===== src/rtl/mio_bus_arbiter.sv =====
// rtl/mio_bus_arbiter.sv - RAM/MIO bus arbiter between CPU memory port and debug master
// Optional round-robin arbitration: define MIO_RR_ARB_EN.
module mio_bus_arbiter #(
    parameter int unsigned RAM_LAT = 2
) (
    input  logic        clk,
    input  logic        rst_n,
    input  logic        cpu_req,
    input  logic        cpu_we,
    input  logic [31:0] cpu_addr,
    input  logic [31:0] cpu_wdata,
    input  logic [2:0]  cpu_ramctrl,
    output logic [31:0] cpu_rdata,
    output logic        MIO_ready,
    input  logic        dbg_req,
    input  logic        dbg_we,
    input  logic [31:0] dbg_addr,
    input  logic [31:0] dbg_wdata,
    output logic        dbg_gnt,
    output logic        dbg_ack,
    output logic [31:0] dbg_rdata,
    output logic        mem_en,
    output logic        mem_we,
    output logic [31:0] mem_addr,
    output logic [31:0] mem_wdata,
    output logic [2:0]  mem_ctrl,
    input  logic [31:0] mem_rdata
);

    typedef enum logic [1:0] {S_IDLE, S_ACCESS, S_DONE} state_t;

    // The debug master has no width port; its accesses always use code 0.
    localparam logic [2:0] DBG_CTRL = 3'b000;
    localparam logic       OWN_CPU  = 1'b0;
    localparam logic       OWN_DBG  = 1'b1;

    state_t      r_state;
    state_t      w_state_nxt;
    logic [3:0]  r_lat_cnt;
    logic        r_owner;
    logic        r_we;
    logic [31:0] r_cpu_rdata;
    logic [31:0] r_dbg_rdata;
    logic [31:0] r_addr;
    logic [31:0] r_wdata;
    logic [2:0]  r_ctrl;
    logic        r_mem_en;
    logic        r_mem_we;
    logic        r_mio_ready;
    logic        r_dbg_ack;
    logic        r_dbg_gnt;
    logic        w_grant;
    logic        w_pick;
    logic        w_owner_nxt;
    logic        w_we_nxt;

`ifdef MIO_RR_ARB_EN
    logic r_last_owner;

    always_comb begin
        if (cpu_req && dbg_req) begin
            w_pick = ~r_last_owner;
        end else begin
            w_pick = dbg_req ? OWN_DBG : OWN_CPU;
        end
    end

    always_ff @(posedge clk or negedge rst_n) begin
        if (!rst_n) begin
            r_last_owner <= OWN_CPU;
        end else if (w_grant) begin
            r_last_owner <= w_pick;
        end
    end
`else
    always_comb begin
        w_pick = cpu_req ? OWN_CPU : OWN_DBG;
    end
`endif

    always_comb begin
        w_state_nxt = r_state;
        w_grant     = 1'b0;
        w_owner_nxt = r_owner;
        w_we_nxt    = r_we;
        case (r_state)
            S_IDLE: begin
                if (cpu_req || dbg_req) begin
                    w_grant     = 1'b1;
                    w_owner_nxt = w_pick;
                    w_we_nxt    = (w_pick == OWN_DBG) ? dbg_we : cpu_we;
                    w_state_nxt = S_ACCESS;
                end
            end
            S_ACCESS: begin
                if (r_lat_cnt == 4'd0) begin
                    w_state_nxt = S_DONE;
                end
            end
            S_DONE:  w_state_nxt = S_IDLE;
            default: w_state_nxt = S_IDLE;
        endcase
    end

    always_ff @(posedge clk or negedge rst_n) begin
        if (!rst_n) begin
            r_state <= S_IDLE;
        end else begin
            r_state <= w_state_nxt;
        end
    end

    always_ff @(posedge clk or negedge rst_n) begin
        if (!rst_n) begin
            r_lat_cnt   <= 4'd0;
            r_owner     <= OWN_CPU;
            r_we        <= 1'b0;
            r_addr      <= 32'd0;
            r_wdata     <= 32'd0;
            r_ctrl      <= 3'd0;
            r_cpu_rdata <= 32'd0;
            r_dbg_rdata <= 32'd0;
        end else begin
            if (w_grant) begin
                r_owner   <= w_owner_nxt;
                r_we      <= w_we_nxt;
                r_addr    <= (w_owner_nxt == OWN_DBG) ? dbg_addr  : cpu_addr;
                r_wdata   <= (w_owner_nxt == OWN_DBG) ? dbg_wdata : cpu_wdata;
                r_ctrl    <= (w_owner_nxt == OWN_DBG) ? DBG_CTRL  : cpu_ramctrl;
                r_lat_cnt <= 4'(RAM_LAT - 1);
            end else if (r_state == S_ACCESS && r_lat_cnt != 4'd0) begin
                r_lat_cnt <= r_lat_cnt - 4'd1;
            end
            if (r_state == S_ACCESS && r_lat_cnt == 4'd0 && !r_we) begin
                if (r_owner == OWN_DBG) begin
                    r_dbg_rdata <= mem_rdata;
                end else begin
                    r_cpu_rdata <= mem_rdata;
                end
            end
        end
    end

    // Strobes and enables are registered from the next state so no output is combinational.
    always_ff @(posedge clk or negedge rst_n) begin
        if (!rst_n) begin
            r_mem_en    <= 1'b0;
            r_mem_we    <= 1'b0;
            r_mio_ready <= 1'b0;
            r_dbg_ack   <= 1'b0;
            r_dbg_gnt   <= 1'b0;
        end else begin
            r_mem_en    <= (w_state_nxt == S_ACCESS);
            r_mem_we    <= (w_state_nxt == S_ACCESS) && w_we_nxt;
            r_mio_ready <= (w_state_nxt == S_DONE) && (w_owner_nxt == OWN_CPU);
            r_dbg_ack   <= (w_state_nxt == S_DONE) && (w_owner_nxt == OWN_DBG);
            r_dbg_gnt   <= (w_state_nxt == S_ACCESS || w_state_nxt == S_DONE) &&
                           (w_owner_nxt == OWN_DBG);
        end
    end

    assign cpu_rdata = r_cpu_rdata;
    assign dbg_rdata = r_dbg_rdata;
    assign MIO_ready = r_mio_ready;
    assign dbg_ack   = r_dbg_ack;
    assign dbg_gnt   = r_dbg_gnt;
    assign mem_en    = r_mem_en;
    assign mem_we    = r_mem_we;
    assign mem_addr  = r_addr;
    assign mem_wdata = r_wdata;
    assign mem_ctrl  = r_ctrl;

endmodule


===== config.mk =====
export PLATFORM = ihp-sg13g2
export DESIGN_NAME = mio_bus_arbiter
export DESIGN_NICKNAME = d
export VERILOG_FILES = /design/src/rtl/mio_bus_arbiter.sv
export SDC_FILE = /design/constraint.sdc
export NUM_CORES = 1
export LEC_CHECK = 0
export BUFFER_PORTS_ARGS = -buffer_cell sg13g2_buf_2
export CAP_MARGIN = 20
export CORE_MARGIN = 24
export CORE_UTILIZATION = 52
export DETAILED_ROUTE_END_ITERATION = 12
export HOLD_SLACK_MARGIN = 0.03
export PLACE_DENSITY_LB_ADDON = 0.15
export SLEW_MARGIN = 20
export SYNTH_ARGS = -nofsm -noshare
export SYNTH_HDL_FRONTEND = slang
export SYNTH_SLANG_ARGS = --single-unit

===== constraint.sdc =====
create_clock -name clk -period 3.9 [get_ports clk]
set_input_delay 0 -clock clk [delete_from_list [all_inputs] [get_ports clk]]
set_output_delay 0 -clock clk [all_outputs]
set_load 0.005 [all_outputs]

## After elaboration in Yosys (flattened, before gate mapping)

Index checks and enable logic that the tools add are counted.

| word-level totals | value |
|---|---|
| flip-flop bits (word level) | 144 |
| input port bits | 169 |

| operators by class | value |
|---|---|
| multiplexer cells | 16 |
| bitwise operators | 2 |
| equality and inequality tests | 3 |
| add/sub/neg operators | 1 |
| reduce and logical (&&, ||, !) cells | 16 |

Operators by type and width:

| cell | number |
|---|---|
| $mux W32 | 2 |
| $mux W1 | 8 |
| $mux W4 | 2 |
| $logic_and A1 B1 Y1 | 7 |
| $eq A2 B1 Y1 const B | 2 |
| $logic_not A4 Y1 | 1 |
| $mux W2 | 2 |
| $pmux W2 S2 | 1 |
| $reduce_and A2 Y1 | 2 |
| $reduce_bool A4 Y1 | 1 |
| $sub A4 B1 Y4 const B | 1 |
| $mux W3 | 1 |
| $eq A2 B2 Y1 const B | 1 |
| $logic_not A2 Y1 | 1 |
| $logic_or A1 B1 Y1 | 2 |
| $not A1 Y1 | 2 |
| $reduce_bool A2 Y1 | 1 |
| $logic_not A1 Y1 | 1 |

## Logic depth before layout (Yosys ltp)

| logic depth | value |
|---|---|
| word-level depth | 6 |
| gate-level depth with buffers | 7 |
| mapped depth without buffers | 3 |

## Worst setup path after synthesis

Ideal clock, no wire load.

| path | value |
|---|---|
| kind | reg-to-reg |
| start | reg r_lat_cnt[0] |
| end | reg r_cpu_rdata[10] (netlist: cpu_rdata[10]) |
| slack | 2.639 ns |
| required time | 3.778 ns |
| library setup time | 0.122 ns |
| arrival time | 1.139 ns |
| stages on the path, launching flop included | 7 |
| buffers on the path | 3 |
| path through | dfrbpq_1 > buf_8 > or4_1 > buf_4 > nor4_2 > buf_8 > mux2_1 |

| on the way | value |
|---|---|
| cells in the longest elaborated chain, start to end | 4 |

RTL lines:

| element | RTL line | text |
|---|---|---|
| from (decl) | 39 | `logic [3:0] r_lat_cnt;` |
| from (signal assigned) | 130 | `r_lat_cnt <= 4'(RAM_LAT - 1);` |
| from (signal assigned) | 132 | `r_lat_cnt <= r_lat_cnt - 4'd1;` |
| $logic_not A4 Y1 | 134 | `if (r_state == S_ACCESS && r_lat_cnt == 4'd0 && !r_we) begin` |
| $logic_and A1 B1 Y1 (2 in a row) | 134 |  |
| $reduce_and A2 Y1 (no source line) | -- |  |
| to (signal assigned) | 138 | `r_cpu_rdata <= mem_rdata;` |
| to (decl) | 42 | `logic [31:0] r_cpu_rdata;` |

No other way between the ends.
A chain may end at the register's enable or synchronous reset.

## Worst setup path in the final report

| path | value |
|---|---|
| start | reg r_lat_cnt[0] |
| end | reg r_cpu_rdata[6] (netlist: cpu_rdata[6]) |

The elaborated chain is that of the path after synthesis.

==> results.yml <==
timing:
  setup_viol: 0
  relSlewSlack_pct: 84.4
  fin_setup_tns_ps: 0
  tightest_slew_ps: 391
  worst_clock_skew_ps: 8.64
  drv_fanout: 1
  period_share_pct: 51.5
  period_minus_slack_ps: 2010
  hold_viol: 0
  fmax_ghz: 0.498
  rsz0062_at_grt: "false"
  drv_slew: 0
  timing.hold.ws_ps: 199
  setup_slack_ps: 1890
route:
  firstDrtPassIters: 5
  drt_wl_total_um: 41000
  ant_nets: 0
  vias: 6923
  drt_iter0_markers: 622
  wl_per_cell_um: 36.6
  viasPerCell: 6.18
  drc: 0
yosys:
  netlist-cell-type-count: 26
  synth.largest_area_cell: "dfrbpq_1"
  synth_seq_cells: 143
  synth-seq-area-share_pct: 62.2
  ys.warnings.count: 1
  syn-num-nets: 723
  synth_area_um2: 11300
  syn_avg_cell_area_um2: 20.3
  synth_top_area_share_pct: 62.2
  synth_area_leaders: "dfrbpq_1, mux2_1, a221oi_1"
  netlist_instances: 554
floorplan:
  fp-row-count: 38
  die_w_um: 195
  die_h_um: 195
  io_pins: 305
  tap_cells: 0
  coreArea_um2: 21100
  dieArea_um2: 38100
  start_util_pct: 53.4
final_layout:
  synthToLayoutAreaGrowth_pct: 64.3
  final_cells: 1121
  layout-drive-gt1-share_pct: 31.9
  fin_nets: 1277
  antenna_cells: 0
  most-common-layout-cells: "buf_2, dlygate4sd3_1, inv_1"
  layout.cells.most_common: "buf_2"
worst_setup_path:
  arrival_ps: 2250
  slowest_stage: "nor4_2"
  crit_type: "flip-flop to flip-flop"
  crit_chain: "or4_1 > nor4_2 > buf_1 > buf_1 > buf_1 > mux2_1"
  crit_buf_inv: 3
  cp_max_fo: 8
  critPathTopFamily: "buffers and inverters"
  critPathMaxStageDelay_ps: 330
  end_kind: "flip-flop"
  cp-start-kind: "flip-flop"
  required_ps: 4140
  path_common_cell: "buf_1"
placed_design:
  io_buffers: 304
  place.gp.congestion: 0.646
  place_inst: 885
  place_ws_ps: 1970
  dp_hpwl_um: 26100
clocking:
  cts-resized-gates: 0
  cts.sinks: 143
  clockBufferDepth: 3
  clkTransAtPathRegs_ps: 30
  htreeDepth: 5
  clkLatencyLatePin_ps: 360
  tritoncts: "built"
  clockRootBuffer: "buf_8"
  cts_buffers: 49
global_route:
  track_usage_pct: 14.1
  grt_pass1_wl_um: 59900
  grt.overflow.total: 0
  grt_pass1_vias: 7112
  antenna_found_initial: 0
  grt_max_degree: 17
run_status:
  outcome: "complete, but fails checks"
  violations: "max-fanout violations"
power_and_ir_drop:
  p_leak_nw: 392
  power_density_nw_per_um2: 396
  worst_ir_drop_vdd_mv: 5.51
job:
  max-cap-violations: 0
hold_path:
  hold_path.class: "input port to flip-flop"
## state kept, by name, summed over array words and instances (netlist names)
register   cells
r_we           1
mem_ctrl       3
dbg_ack        1
mem_wdata     32
r_state        2
r_lat_cnt      4
mem_addr      32
mem_we         1
r_owner        1
cpu_rdata     32
MIO_ready      1
dbg_rdata     32
dbg_gnt        1
## timing repair
action / 4_1_cts / 5_1_grt
endpoints found under the hold margin: 140 / 0
endpoints found under the setup margin: 0 / 0
setup buffers: 0 / 0
hold buffers: 172 / 0
## synth_stat cells
library cell  count
a21oi_1           3
mux2_1           63
buf_4             1
buf_8             5
nand4_1           1
or2_2             1
or2_1             2
a221oi_1         65
buf_2            11
and2_1            2
buf_1            26
nand2_1           3
or4_1             2
mux2_2            2
inv_1           134
nor3_1           66
nor4_1            3
o21ai_1           8
dfrbpq_1        143
nor2b_1           1
a22oi_1           1
or4_2             1
nor4_2            1
nor2_1            3
nand2b_1          2
nand3_1           4
## worst paths after layout
path | start | to | slack [ps] | cells after the start
max | r_lat_cnt[0]$_DFFE_PN0P_ | cpu_rdata[6]$_DFFE_PN0P_ | 1890 | 6
min | mem_rdata[28] | dbg_rdata[28]$_DFFE_PN0P_ | 200 | 3
max reg2reg | r_lat_cnt[0]$_DFFE_PN0P_ | cpu_rdata[6]$_DFFE_PN0P_ | 1890 | 6
min reg2reg | mem_ctrl[1]$_DFFE_PN0P_ | mem_ctrl[1]$_DFFE_PN0P_ | 300 | 2
max in group asynchronous | rst_n | mem_wdata[15]$_DFFE_PN0P_ | 2550 | 6
min in group asynchronous | rst_n | cpu_rdata[23]$_DFFE_PN0P_ | 260 | 2
## stage by stage
stage	total power [W]	utilization [%]	instance area, µm²
CTS	0.00713	87.7	18500
finish	0.00732	87.7	18500
global route	0.00760	87.7	18500
floorplan	0.00396	-	11300
detailed placement	0.00483	66.8	14100
global placement	0.00477	66.8	14100
## tightest hold or removal path, stage by stage
cell	delay (ps)
dlygate4sd3_1	340
buf_2	80
mux2_1	90
## logic make-up after synthesis
group | count (synthesis) | share of synthesized area, %
buffers and inverters | 177 | 10.2
flip-flops | 143 | 62.2
AND/OR/NAND/NOR | 92 | 7.67
AO/OA/AOI/OAI | 77 | 9.36
multiplexers | 65 | 10.5
## final cells by class
type,count,area (µm²)
Fill cell,537,2600
Inverter,134,729
Clock buffer,49,1500
Sequential cell,143,7010
Multi-Input combinational cell,234,3100
Timing Repair Buffer,546,6070
Clock inverter,15,81.6
## report_power, final
group          internal, W  total (W)  switching (W)
clock network      0.00123    0.00178       0.000554
logic              0.00133    0.00230       0.000964
registers          0.00294    0.00324       0.000301
## layer usage
| layer | part of all wire, % | track usage, % | vias to the layer above | wire length (µm) |
|---|---|---|---|---|
| Metal1 | - | - | 3138 | - |
| Metal2 | 51 | 36.6 | 3354 | 21100 |
| Metal3 | 40 | 19.9 | 427 | 16500 |
| Metal4 | 8.2 | 2.10 | 4 | 3360 |
| Metal5 | 0.21 | 0.0996 | - | 87 |
(Power assumes the default switching activity.)
